### config.mk
export PLATFORM = asap7
export DESIGN_NAME = seq_tx_1101_flat
export DESIGN_NICKNAME = d
export VERILOG_FILES = /design/src/rtl/seq_tx_1101_if.sv /design/src/rtl/seq_tx_1101.sv /design/src/flat_wrapper.sv
export SDC_FILE = /design/constraint.sdc
export NUM_CORES = 1
export LEC_CHECK = 0
export ABC_AREA = 0
export BUFFER_PORTS_ARGS = -buffer_cell BUFx4_ASAP7_75t_R
export CAP_MARGIN = 25
export CORE_ASPECT_RATIO = 0.75
export CORE_MARGIN = 1.5
export CORE_UTILIZATION = 50
export CORNER = TC
export CTS_BUF_LIST = BUFx8_ASAP7_75t_R
export CTS_CLUSTER_DIAMETER = 8
export DETAILED_ROUTE_END_ITERATION = 12
export GPL_TIMING_DRIVEN = 0
export PLACE_DENSITY_LB_ADDON = 0.25
export SLEW_MARGIN = 20
export SYNTH_ARGS = -nofsm -noshare
export SYNTH_HDL_FRONTEND = slang
export SYNTH_SLANG_ARGS = --single-unit
### constraint.sdc
# times in ps, capacitances in fF
create_clock -name clk -period 390 [get_ports clk]
set_input_delay 19.5 -clock clk [delete_from_list [all_inputs] [get_ports clk]]
set_output_delay 19.5 -clock clk [all_outputs]
set_load 1 [all_outputs]
### src/rtl/seq_tx_1101_if.sv
// Handshake and serial-output bundle for the 1101 sync-pattern frame transmitter.
interface seq_tx_1101_if #(
  parameter int DATA_W = 8
);
  logic              start;
  logic [DATA_W-1:0] data;
  logic              ready;
  logic              y;
  logic              busy;
  logic              done;

  modport master (output start, data, input ready, y, busy, done);
  modport slave  (input start, data, output ready, y, busy, done);
endinterface

### src/rtl/seq_tx_1101.sv
// Serial frame transmitter: sync word 1101, DATA_W payload bits MSB-first, then GAP idle zeros.
// y/busy/done are registered and describe the bit currently on the line.
module seq_tx_1101 #(
  parameter int DATA_W = 8,
  parameter int GAP    = 2
) (
  input  logic         clk,
  input  logic         reset,
  seq_tx_1101_if.slave bus
);
  localparam int MAX_LEN = (DATA_W > GAP) ? ((DATA_W > 4) ? DATA_W : 4)
                                          : ((GAP > 4) ? GAP : 4);
  localparam int CNT_W = $clog2(MAX_LEN + 1);

  localparam logic [1:0] S_IDLE = 2'd0;
  localparam logic [1:0] S_SYNC = 2'd1;
  localparam logic [1:0] S_DATA = 2'd2;
  localparam logic [1:0] S_GAP  = 2'd3;

  localparam logic [3:0]       SYNC_WORD   = 4'b1101;
  localparam logic [CNT_W-1:0] CNT_ONE     = CNT_W'(1);
  localparam logic [CNT_W-1:0] SYNC_LAST   = CNT_W'(3);
  localparam logic [CNT_W-1:0] DATA_LAST   = CNT_W'(DATA_W - 1);
  localparam logic [CNT_W-1:0] DATA_PENULT = CNT_W'(DATA_W - 2);
  localparam logic [CNT_W-1:0] GAP_LAST    = CNT_W'(GAP - 1);
  localparam logic [CNT_W-1:0] GAP_PENULT  = CNT_W'(GAP - 2);
  // A one-bit payload with no gap makes the very first data bit the frame's last bit.
  localparam logic DONE_FIRST_DATA = (GAP == 0) && (DATA_W == 1);

  logic [1:0]        state;
  logic [CNT_W-1:0]  cnt;
  logic [DATA_W-1:0] shreg;
  logic              y_q;
  logic              busy_q;
  logic              done_q;

  always_ff @(posedge clk) begin
    if (reset) begin
      state  <= S_IDLE;
      cnt    <= '0;
      shreg  <= '0;
      y_q    <= 1'b0;
      busy_q <= 1'b0;
      done_q <= 1'b0;
    end else begin
      case (state)
        S_IDLE: begin
          y_q    <= 1'b0;
          busy_q <= 1'b0;
          done_q <= 1'b0;
          cnt    <= '0;
          if (bus.start) begin
            state  <= S_SYNC;
            shreg  <= bus.data;
            y_q    <= SYNC_WORD[3];
            busy_q <= 1'b1;
          end
        end
        S_SYNC: begin
          if (cnt == SYNC_LAST) begin
            state  <= S_DATA;
            cnt    <= '0;
            y_q    <= shreg[DATA_W-1];
            shreg  <= shreg << 1;
            done_q <= DONE_FIRST_DATA;
          end else begin
            cnt <= cnt + CNT_ONE;
            y_q <= SYNC_WORD[2'd2 - cnt[1:0]];
          end
        end
        S_DATA: begin
          if (cnt == DATA_LAST) begin
            cnt <= '0;
            y_q <= 1'b0;
            if (GAP == 0) begin
              state  <= S_IDLE;
              busy_q <= 1'b0;
              done_q <= 1'b0;
            end else begin
              state  <= S_GAP;
              done_q <= (GAP == 1);
            end
          end else begin
            cnt    <= cnt + CNT_ONE;
            y_q    <= shreg[DATA_W-1];
            shreg  <= shreg << 1;
            done_q <= (GAP == 0) && (cnt == DATA_PENULT);
          end
        end
        S_GAP: begin
          y_q <= 1'b0;
          if (cnt == GAP_LAST) begin
            state  <= S_IDLE;
            cnt    <= '0;
            busy_q <= 1'b0;
            done_q <= 1'b0;
          end else begin
            cnt    <= cnt + CNT_ONE;
            done_q <= (cnt == GAP_PENULT);
          end
        end
        default: begin
          state  <= S_IDLE;
          cnt    <= '0;
          y_q    <= 1'b0;
          busy_q <= 1'b0;
          done_q <= 1'b0;
        end
      endcase
    end
  end

  assign bus.ready = (state == S_IDLE);
  assign bus.y     = y_q;
  assign bus.busy  = busy_q;
  assign bus.done  = done_q;
endmodule

### src/flat_wrapper.sv
// flat-port wrapper written by rule: the top's interface ports become plain ports
module seq_tx_1101_flat 
#(
  parameter int DATA_W = 8,
  parameter int GAP    = 2
)
  (clk, reset, bus_start, bus_data, bus_ready, bus_y, bus_busy, bus_done);
  seq_tx_1101_if #(.DATA_W(DATA_W)) bus_i ();
  input  logic clk;
  input  logic reset;
  input wire logic [$bits(bus_i.start)-1:0] bus_start;
  input wire logic [$bits(bus_i.data)-1:0] bus_data;
  output wire logic [$bits(bus_i.ready)-1:0] bus_ready;
  output wire logic [$bits(bus_i.y)-1:0] bus_y;
  output wire logic [$bits(bus_i.busy)-1:0] bus_busy;
  output wire logic [$bits(bus_i.done)-1:0] bus_done;
  assign bus_i.start = bus_start;
  assign bus_i.data = bus_data;
  assign bus_ready = bus_i.ready;
  assign bus_y = bus_i.y;
  assign bus_busy = bus_i.busy;
  assign bus_done = bus_i.done;
  seq_tx_1101 #(.DATA_W(DATA_W), .GAP(GAP)) u_core (.clk(clk), .reset(reset), .bus(bus_i));
endmodule
# --- After elaboration in Yosys (flattened, before gate mapping) ---
# Index checks and enable logic that the tools add are counted.
word_totals:
  regBits: 17
  output_inout_bits: 4
  word_cells: 52
  in_bits: 11
classes:
  mux: 24
  n_eq_ne: 11
  n_reduce_logical: 8
  n_addsub: 2
  order_cmp: 1
op_table:
  columns: ["cell", "count"]
  rows:
  - ["$mux 8", 3]
  - ["$pmux 8 s3", 1]
  - ["$pmux 4 s4", 1]
  - ["$mux 4", 3]
  - ["$mux 2", 4]
  - ["$pmux 2 s4", 1]
  - ["$reduce_and 4->1", 2]
  - ["$mux 1", 7]
  - ["$ne 2x1->1 const B", 3]
  - ["$add 4x1->4 const B", 1]
  - ["$eq 2x2->1 const B", 2]
  - ["$eq 4x1->1 const B", 1]
  - ["$eq 4x2->1 const B", 1]
  - ["$eq 4x3->1 const B", 1]
  - ["$logic_not 4->1", 1]
  - ["$ne 2x2->1 const B", 2]
  - ["$pmux 1 s4", 1]
  - ["$lt 2x3->1 const B", 1]
  - ["$pmux 1 s3", 1]
  - ["$reduce_bool 3->1", 1]
  - ["$bmux 1 s2", 1]
  - ["$eq 2x1->1 const B", 1]
  - ["$logic_not 2->1", 1]
  - ["$pmux 1 s2", 1]
  - ["other kinds (4)", 4]

# --- Logic depth before layout (Yosys ltp) ---
# Gate-level depths: netlist of run 1.
depth:
  word_depth: 5
  depth_mapped: 8
  mapped_depth_nobuf: 5

# --- Worst setup path before layout of run 1 ---
# No wires, ideal clock.
synth_path:
  path_kind: "flip-flop to flip-flop"
  startpoint: "register u_core.cnt[2]"
  endpoint: "register u_core.shreg[0]"
  path_buffers: 2
  setup_slack_ps: 122.3
  setup_time_ps: 20.5
  synth_period_minus_slack_ps: 267.7
  t_required_ps: 369.5
  path_stages_with_launch: 8
  arrival_ps: 247.1
  cell_sequence: "DFFHQNx1 > NAND2x2 > OR3x1 > AO221x1 > BUFx6f > BUFx12f > OR3x1 > AOI21x1"
synth_between:
  elab_chain_len: 3
  word_cells_on_any_way: 5
  cone_classes: "4 x eq/ne; 1 x reduce/logical"
synth_lines:
  columns: ["element", "line", "source"]
  rows:
  - ["start: declaration", "seq_tx_1101.sv:31", "logic [CNT_W-1:0] cnt;"]
  - ["start signal: assignment", "seq_tx_1101.sv:67", "cnt <= cnt + CNT_ONE;"]
  - ["start signal: assignment", "seq_tx_1101.sv:84", "cnt <= cnt + CNT_ONE;"]
  - ["start signal: assignment", "seq_tx_1101.sv:98", "cnt <= cnt + CNT_ONE;"]
  - ["$eq 4x3->1 or $eq 4x2->1 (tied branches)", "seq_tx_1101.sv:72, seq_tx_1101.sv:60", null]
  - ["$ne 2x2->1 (no line) or $ne 2x1->1 (tied branches)", null, null]
  - ["$reduce_and 4->1 (no line) *", null, null]
  - ["end signal: assignment", "seq_tx_1101.sv:54", "shreg <= bus.data;"]
  - ["end signal: assignment", "seq_tx_1101.sv:64", "shreg <= shreg << 1;"]
  - ["end signal: assignment", "seq_tx_1101.sv:86", "shreg <= shreg << 1;"]
  - ["end: declaration", "seq_tx_1101.sv:32", "logic [DATA_W-1:0] shreg;"]
# Mark *: on every way between the ends. The rest lies on a longest branch, timed or not.
# A chain may end at the register's enable or synchronous reset.

# --- Worst setup path after layout of run 1 ---
# Ends and elaborated chain as after synthesis.

==> results of run 1 <==
## per-layer routing
metal | global-route usage (%) | vias up | share of wire (%)
M7 | 0 | - | 0
M4 | 1.87 | 8 | 9.4
M5 | 1.72 | 0 | 3.9
M1 | - | 429 | -
M2 | 10.4 | 525 | 43
M6 | 0 | 0 | 0
M3 | 7.71 | 50 | 43
## through the flow
step | hold WS [ps] | instance area (um^2) | std cells
finish | 7.00 | 17.4 | 168
CTS | 6.80 | 17.4 | 168
global route | 7.57 | 17.4 | 168
global placement | 39.6 | 16.7 | 163
floorplan | 14.2 | 14.4 | 117
detailed placement | 39.9 | 16.7 | 163
## cells by family after synthesis
kind of cell	share of synthesized area, %
flip-flops	34.5
XOR/XNOR	2.23
AND/OR/NAND/NOR	28.1
buffers and inverters	11.9
AO/OA/AOI/OAI	23.3
## sequential cells by signal, indices dropped and copies added (netlist names)
register and cells:
u_core.cnt 4, u_core.bus.y 1, u_core.state 2, u_core.bus.busy 1
u_core.shreg 8, u_core.bus.done 1
## worst max-delay path: stages, from the launching register on
cell and delay [ps]:
DFFHQNx1 77, NAND2x2 19, OR3x1 42, AO221x1 37, BUFx6f 24, BUFx12f 21
OR3x1 30, AOI21x1 12
## placed cells by master, fill, tap and decap left out
cell,n
BUFx4,14
OR3x1,8
OR2x2,1
AO21x1,9
DFFHQNx1,17
AOI21x1,1
AO32x1,1
NAND2x1,14
NAND2x2,1
BUFx8,3
OAI21x1,2
AND3x1,5
OA21x2,5
INVx1,16
XOR2x2,1
BUFx6f,3
AND2x2,5
OA211x2,9
BUFx3,1
BUFx4f,1
XNOR2x2,1
BUFx2,3
AO221x1,1
BUFx12f,1
AO221x2,1
AND5x1,1
AND4x1,1
NOR2x1,9
AO31x2,1
## final cells by class
| class | instances | area [um^2] | area share (%) |
|---|---|---|---|
| multi-input cells | 77 | 7.71 | 44.4 |
| clock inverters | 1 | 0.0437 | 0.252 |
| plain buffers | 8 | 1.05 | 6.04 |
| repair buffers | 15 | 1.50 | 8.64 |
| well taps | 32 | 0.933 | 5.37 |
| flip-flops and latches | 17 | 4.96 | 28.5 |
| inverters | 15 | 0.656 | 3.78 |
| clock buffers | 3 | 0.525 | 3.02 |
## power by group
group | internal (mW) | switching (mW) | total [mW]
logic | 0.0954 | 0.0848 | 0.180
clock network | 0.0266 | 0.0171 | 0.0438
registers | 0.0854 | 0.0101 | 0.0955
total | 0.207 | 0.112 | 0.319
## path summary, 6_finish.rpt
kind | slack, ps | startpoint | to | cells past startpoint
worst max-delay path | 114 | u_core.cnt[2] | u_core.shreg[0] | 7
worst min-delay path | 7 | reset | u_core.shreg[0] | 3
worst max register to register | 114 | u_core.cnt[2] | u_core.shreg[0] | 7
worst min register to register | 70 | u_core.shreg[0] | u_core.shreg[0] | 3
==> results.ini, run 1 <==
[sta]
slew_viol_final = 0
skew_ps = 1.19
tns_ps = 0
finalSetupViolCount = 0
rsz0062_at_grt = no
fmaxAchievable_ghz = 3.63
fin_crit_sh_pct = 70.7
worst_slack_ps = 114
slew_headroom_pct = 79.4
worst_pin_slew_ps = 65.9
fin_crit_ps = 276
hold_viol_final = 0

[cells_and_area]
num-fill-cells = 147
drive_gt1_share_pct = 37.5
utilization_pct = 65.4
area_delta_synth_final_pct = 20.9
nNetsFinal = 148
antenna_cells = 0

[synth]
synth_top_area_cell = DFFHQNx1
synth_area_leaders = DFFHQNx1 (34%), NAND2x1 (8.5%), OA211x2 (7.3%), AO21x1 (5.5%), NOR2x1 (5.5%)
syn-mean-instance-area_um2 = 0.123
syn_area_um2 = 14.4
synth_most_common_cell = DFFHQNx1
synth_top_area_share_pct = 34.5
netlist_instances = 117
yosysWarnings = 1
synth_seq_cells = 17
synthFlopType = DFFHQNx1
syn_nets = 128
synthTopCellsByCount = DFFHQNx1 (17), INVx1 (15), NAND2x1 (14)
synth-async-reset-ratio_pct = 0
synth.distinct_cells = 27
synth_seq_area_share_pct = 34.5

[setup_path]
endpoint_kind = flop
critical_path_class = flop to flop
cp.arrival_ps = 308
cp_max_fo = 10
required_ps = 422
startpoint_type = flop

[power]
power_density_mw_per_mm2 = 18400
design_power_total_mw = 0.319
power.leakage_nw = 15.4
ir_drop_mv = 3.39

[placement]
port_buffers = 14
place_congestion = 0.465
dp_hpwl_um = 174
dp_slack_ps = 111

[drt]
wl_per_cell_um = 1.39
drt-m2-wl_um = 100
dr_wl_m3_um = 101
dr.pass1.iters = 2
num_vias = 1012
ant_nets = 0
drt-initial-drc-count = 38
wl_m4_um = 22
viasPerCell = 6.02
wl_um = 233
drc = 0

[clocking]
post_cts.repair.setup_buffers = 0
clockRootBuffer = BUFx8
clkSinkCount = 17
cts_tree = built
clkTransAtPathRegs_ps = 14
holdBufCountCts = 1
clock_path_buffers = 2
htreeDepth = 1
numCtsBuffers = 3
cts_resized = 0
clock_latency_ps = 44

[floorplanning]
die_h_um = 7.64
die-area_um2 = 70.2
coreArea_um2 = 26.6
start_util_pct = 54.1
io_pins = 15
fp.dieW_um = 9.19
std_cell_rows = 16

[global_routing]
grt_max_degree = 11
grt_overflow = 0
grt_pass1_vias = 978
grt_pass1_wl_um = 411
grtUsageTotal_pct = 4.44

[flow_run]
drv_cap = 0

[run_status]
run_status = finished, final reports clean

[worst_hold_path]
hp-class = input port to flop

Note: power is estimated with default switching activity, not from simulation.
==> inputs of run 2 (changes only) <==
--- a/config.mk
+++ b/config.mk
@@ -5,7 +5,7 @@
 export SDC_FILE = /design/constraint.sdc
 export NUM_CORES = 1
 export LEC_CHECK = 0
-export ABC_AREA = 0
+export ABC_AREA = 1
 export BUFFER_PORTS_ARGS = -buffer_cell BUFx4_ASAP7_75t_R
 export CAP_MARGIN = 25
 export CORE_ASPECT_RATIO = 0.75
==> constraint.sdc (replaced) <==
# times in ps, capacitances in fF
create_clock -name clk -period 230 [get_ports clk]
set_input_delay 11.5 -clock clk [delete_from_list [all_inputs] [get_ports clk]]
set_output_delay 11.5 -clock clk [all_outputs]
set_load 1 [all_outputs]
==> run 2 against run 1 <==
Compared with the run above: clock skew rose by 0.20 ps; combinational power increased by 99%; design area rose by 23%; largest power group unchanged; sequential power is 56% higher; critical path type unchanged; worst setup slack worse by 110 ps; global-route usage rose by 0.74 points; total power increased by 83%; sequential cell count did not move; cell count up 20%; via count rose by 16%.
==> results.ini, run 2 <==
[power]
switchingPower_mw = 0.261
p_int_mw = 0.322
ir_drop_mv = 7.04
design_power_total_mw = 0.583
power_frac_clock_pct = 12.9
p_comb_share_pct = 61.5
p_seq_share_pct = 25.6
power_density_mw_per_mm2 = 27400
power.leakage_nw = 18.4
sw_frac_of_total_pct = 44.7

[global_routing]
grt_pass1_vias = 1198
grt_max_degree = 11
grtUsageTotal_pct = 5.18
grt_pass1_wl_um = 536
grt_overflow = 0

[floorplanning]
die-area_um2 = 81.7
coreArea_um2 = 33.6
start_util_pct = 53.9
die_h_um = 8.21
fp.dieW_um = 9.95
std_cell_rows = 18
io_pins = 15

[sta]
hold_ws_ps = 8.06
fmaxAchievable_ghz = 4.46
worst_pin_slew_ps = 96.3
fin_crit_sh_pct = 97.5
hold_viol_final = 0
skew_ps = 1.39
slew_viol_final = 0
finalSetupViolCount = 0
fin_crit_ps = 224
slew_headroom_pct = 69.9
worst_slack_ps = 5.74

[clocking]
clkSinkCount = 17
clock_latency_ps = 44
clock_path_buffers = 2
numCtsBuffers = 3
htreeDepth = 1
clockRootBuffer = BUFx8
clkTransAtPathRegs_ps = 14
cts_tree = built

[setup_path]
critical_path_class = flop to flop
cp_cell_sequence = BUFx12f, INVx8, NOR2x2, OAI21x1, NAND2x2, OAI21x1, AOI21x1
cp_max_fo = 10
crit_slowest_cell = DFFHQNx1
crit_top_cell = OAI21x1
required_ps = 260
startpoint_type = flop
cp_slowest_stage_delay_ps = 60
endpoint_kind = flop
cp.arrival_ps = 255

[drt]
ant_nets = 0
num_vias = 1170
dr.pass1.iters = 2
wl_um = 308
drc = 0
wl_per_cell_um = 1.53
drt-initial-drc-count = 18
viasPerCell = 5.82

[cells_and_area]
multiInputGateArea_um2 = 10.9
utilization_pct = 63.4
final_common_cell = NAND2x1
fin_cells = 201
largest_reg_flops = 8
regArea_um2 = 4.99
area_delta_synth_final_pct = 17.7
drive_gt1_share_pct = 27.9
largest_register = u_core.shreg
top_regs = u_core.shreg: 8 flops, u_core.cnt: 4 flops, u_core.state: 2 flops
nNetsFinal = 177
layout_common_cells = NAND2x1 (30), INVx1 (17), AOI21x1 (16)
antenna_cells = 0
num-fill-cells = 179

[synth]
syn_area_um2 = 18.1
synth_seq_cells = 17
synth_seq_area_share_pct = 27.4
synth_top_area_share_pct = 27.4
synth.distinct_cells = 26
synthFlopType = DFFHQNx1
synth-async-reset-ratio_pct = 0
synth_most_common_cell = NAND2x1
synth_top_area_cell = DFFHQNx1
synth_area_leaders = DFFHQNx1 (27%), NAND2x1 (15%), AOI21x1 (10%), OAI21x1 (9.0%), NAND3x1 (8.0%)
netlist_instances = 145
yosysWarnings = 1
syn-mean-instance-area_um2 = 0.125
synthTopCellsByCount = NAND2x1 (30), DFFHQNx1 (17), AOI21x1 (16), INVx1 (16), OAI21x1 (14)
syn_nets = 156

[placement]
port_buffers = 13
place_congestion = 0.497
dp_slack_ps = 2.26
dp_hpwl_um = 238
placed_cells = 194

[run_status]
run_status = finished, final reports clean

[worst_hold_path]
hp-class = input port to flop

[flow_run]
drv_cap = 0

[run 2: repair_timing]
item	in CTS	in global routing
setup buffers	0	1
hold buffers	2	0
endpoints found under the setup margin	0	8
hold endpoints to repair	3	0
resized for setup	0	2
[run 2: metal layers]
layer / track usage [%] / wire (um)
M6: 0 / 0
M2: 12.0 / 134
M4: 1.68 / 19
M3: 9.64 / 143
M7: 0 / 0
M5: 2.03 / 10
[run 2: final timing paths]
path | from | end | slack (ps) | cells after the start
setup / recovery | u_core.state[1] | u_core.shreg[2] | 6 | 7
hold / removal | reset | u_core.cnt[1] | 8 | 4
setup reg to reg | u_core.state[1] | u_core.shreg[2] | 6 | 7
hold reg to reg | u_core.shreg[4] | u_core.shreg[4] | 65 | 3
[run 2: cell families (layout without fill, tap and decap cells)]
| group | after synthesis | in the layout | synth area share (%) |
|---|---|---|---|
| flops | 17 | 17 | 27.4 |
| buf+inv | 28 | 48 | 12.1 |
| xor+xnor | 2 | 2 | 1.85 |
| simple gates | 61 | 61 | 35.1 |
| compound gates | 37 | 37 | 23.5 |
[run 2: area by class of cell]
class / count / share of cell area, %
clock buffer: 3 / 2.46
buffer: 7 / 5.13
timing repair buffer: 16 / 7.32
inverter: 21 / 5.13
clock inverter: 1 / 0.205
multi-input combinational: 100 / 51.4
sequential: 17 / 23.4
tap: 36 / 4.93
[run 2: worst max-delay path: cells and delay by family, from the launching register on]
family                 cells  cell delay (ps)
DFF                        1               60
AOI/OAI and AO/OA          3               57
and+or+nand+nor            2               54
buffers and inverters      2               34
[run 2: power by group through the flow]
| stage | sequential (mW) | clock, mW | combinational [mW] |
|---|---|---|---|
| 2_1_floorplan | 0.151 | 0 | 0.310 |
| 3_3_place_gp | 0.152 | 0 | 0.350 |
| 3_5_place_dp | 0.152 | 0 | 0.354 |
| 4_1_cts | 0.149 | 0.0762 | 0.356 |
| 5_1_grt | 0.150 | 0.0796 | 0.376 |
| 6_report | 0.149 | 0.0753 | 0.359 |
[run 2: metrics by stage]
stage / area, um^2 / setup TNS, ps
after floorplan: 18.1 / 0
after global placement: 20.5 / 0
after detailed placement: 20.5 / 0
after CTS: 21.2 / 0
after global routing: 21.3 / -0.714
final: 21.3 / 0
==> inputs of run 3 (changes only) <==
--- a/config.mk
+++ b/config.mk
@@ -6,11 +6,11 @@
 export NUM_CORES = 1
 export LEC_CHECK = 0
 export ABC_AREA = 1
-export BUFFER_PORTS_ARGS = -buffer_cell BUFx4_ASAP7_75t_R
+export BUFFER_PORTS_ARGS = -buffer_cell BUFx3_ASAP7_75t_R
 export CAP_MARGIN = 25
 export CORE_ASPECT_RATIO = 0.75
 export CORE_MARGIN = 1.5
-export CORE_UTILIZATION = 50
+export CORE_UTILIZATION = 45
 export CORNER = TC
 export CTS_BUF_LIST = BUFx8_ASAP7_75t_R
 export CTS_CLUSTER_DIAMETER = 8
==> run 3 against run 2 <==
Compared with the run above: largest cell class unchanged; first-iteration DRC count increased by 39%; worst hold slack improved by 0.40 ps; routed wire length decreased by 4.9%; critical endpoint is now u_core.shreg[6]; combinational power decreased by 2%; maximum frequency increased by 1.8%.
==> results.ini, run 3 (synthesized netlist as in run 2, its figures left out) <==
[drt]
ant_nets = 0
viasPerCell = 5.83
wl_m4_um = 24
wl_um = 293
dr_wl_m3_um = 130
drc = 0
drt-initial-drc-count = 25
drt-m2-wl_um = 131
wl_per_cell_um = 1.44
dr.pass1.iters = 2
num_vias = 1184

[sta]
slew_headroom_pct = 68.8
slew_viol_final = 0
worst_pin_slew_ps = 99.7
fmaxAchievable_ghz = 4.54
hold_viol_final = 0
fin_crit_ps = 220
skew_ps = 1.23
finalSetupViolCount = 0
rsz0062_at_grt = no
fin_crit_sh_pct = 95.8
worst_slack_ps = 9.77
tns_ps = 0

[floorplanning]
coreArea_um2 = 37.4
fp.dieW_um = 10.3
io_pins = 15
die-area_um2 = 87.6
start_util_pct = 48.4
die_h_um = 8.49
std_cell_rows = 19

[cells_and_area]
utilization_pct = 56.5
drive_gt1_share_pct = 27.3
final_common_cell = NAND2x1
top_regs = u_core.shreg: 8 flops, u_core.cnt: 4 flops, u_core.state: 2 flops
nNetsFinal = 177
largest_register = u_core.shreg
layout_common_cells = NAND2x1 (30), INVx1 (17), AOI21x1 (16), DFFHQNx1 (16)
area_delta_synth_final_pct = 16.8
largest_reg_flops = 8
antenna_cells = 0

[setup_path]
required_ps = 261
cp.arrival_ps = 252
r2r_start = u_core.state[1]
startpoint_type = flop
cp_max_fo = 10
startpoint = u_core.state[1]
endpoint_kind = flop
critical_path_class = flop to flop

[global_routing]
grtUsageTotal_pct = 4.35
grt_pass1_vias = 1135
grt_overflow = 0
m2_usage_pct = 10.1
top_usage_layer = M2
m3_usage_pct = 8.27
grt_max_degree = 11
grt_pass1_wl_um = 499
use_m4_pct = 1.53

[clocking]
numCtsBuffers = 3
clockRootBuffer = BUFx8
post_cts.repair.setup_buffers = 0
clock_path_buffers = 2
htreeDepth = 1
clkSinkCount = 17
cts_tree = built
clock_latency_ps = 44
clkTransAtPathRegs_ps = 14

[run_status]
run_status = finished, final reports clean

[placement]
port_buffers = 13
dp_slack_ps = 3.78
place_congestion = 0.488
dp_hpwl_um = 231

[power]
power_density_mw_per_mm2 = 27200
power.leakage_nw = 18.1
ir_drop_mv = 6.23

[worst_hold_path]
worstHoldStart = bus_data[4]
hp-class = input port to flop

[flow_run]
drv_cap = 0

run 3: changes by cell type in the layout (fill, tap and decap cells not counted):
cell and change:
BUFx4 -13, BUFx3 +12, BUFx2 +1, DFFHQNx1 +1
DFFHQNx2 -1
run 3: report_power, final:
| group | total (mW) | internal (mW) | switching, mW |
|---|---|---|---|
| clock | 0.0751 | 0.0452 | 0.0300 |
| sequential | 0.149 | 0.135 | 0.0144 |
| combinational | 0.351 | 0.136 | 0.215 |
| total | 0.576 | 0.316 | 0.259 |
run 3: cell type report:
class	instances	area [um^2]
tap	38	1.11
sequential	17	4.97
timing repair buffer	16	1.36
fill	205	16.3
buffer	7	1.09
inverter	21	1.09
multi-input combinational	100	10.9
clock buffer	3	0.525
clock inverter	1	0.0437
run 3: layer usage:
layer	vias to the layer above	part of all wire [%]
M2	627	45
M4	9	8.2
M3	49	44
M7	-	0
M6	0	0
M5	0	2.0
M1	499	-
run 3: repair_timing:
action,CTS,global route
hold buffers,3,0
endpoints found under the hold margin,4,0
gates resized for setup,0,1
setup endpoints to repair,0,6
run 3: path summary, 6_finish.rpt:
kind	end	slack, ps	cells past startpoint
max	u_core.shreg[6]	10	7
min reg2reg	u_core.shreg[2]	65	3
max reg2reg	u_core.shreg[6]	10	7
min	u_core.shreg[4]	8	5
run 3: metrics by stage:
| step | hold slack, ps | total power, mW | std cells | area, um^2 |
|---|---|---|---|---|
| after floorplan | 23.8 | 0.461 | 145 | 18.1 |
| after global placement | 28.8 | 0.501 | 196 | 20.3 |
| after detailed placement | 28.7 | 0.505 | 196 | 20.3 |
| after CTS | 8.84 | 0.579 | 203 | 21.1 |
| after global routing | 9.34 | 0.596 | 203 | 21.1 |
| final | 8.46 | 0.576 | 203 | 21.1 |
run 3: worst max-delay path: stages, from the launching register on:
cell and delay [ps]:
DFFHQNx1 60, BUFx12f 26, INVx8 8, NOR2x2 14
OAI21x1 23, NAND2x2 39, OAI21x1 19, AOI21x1 13
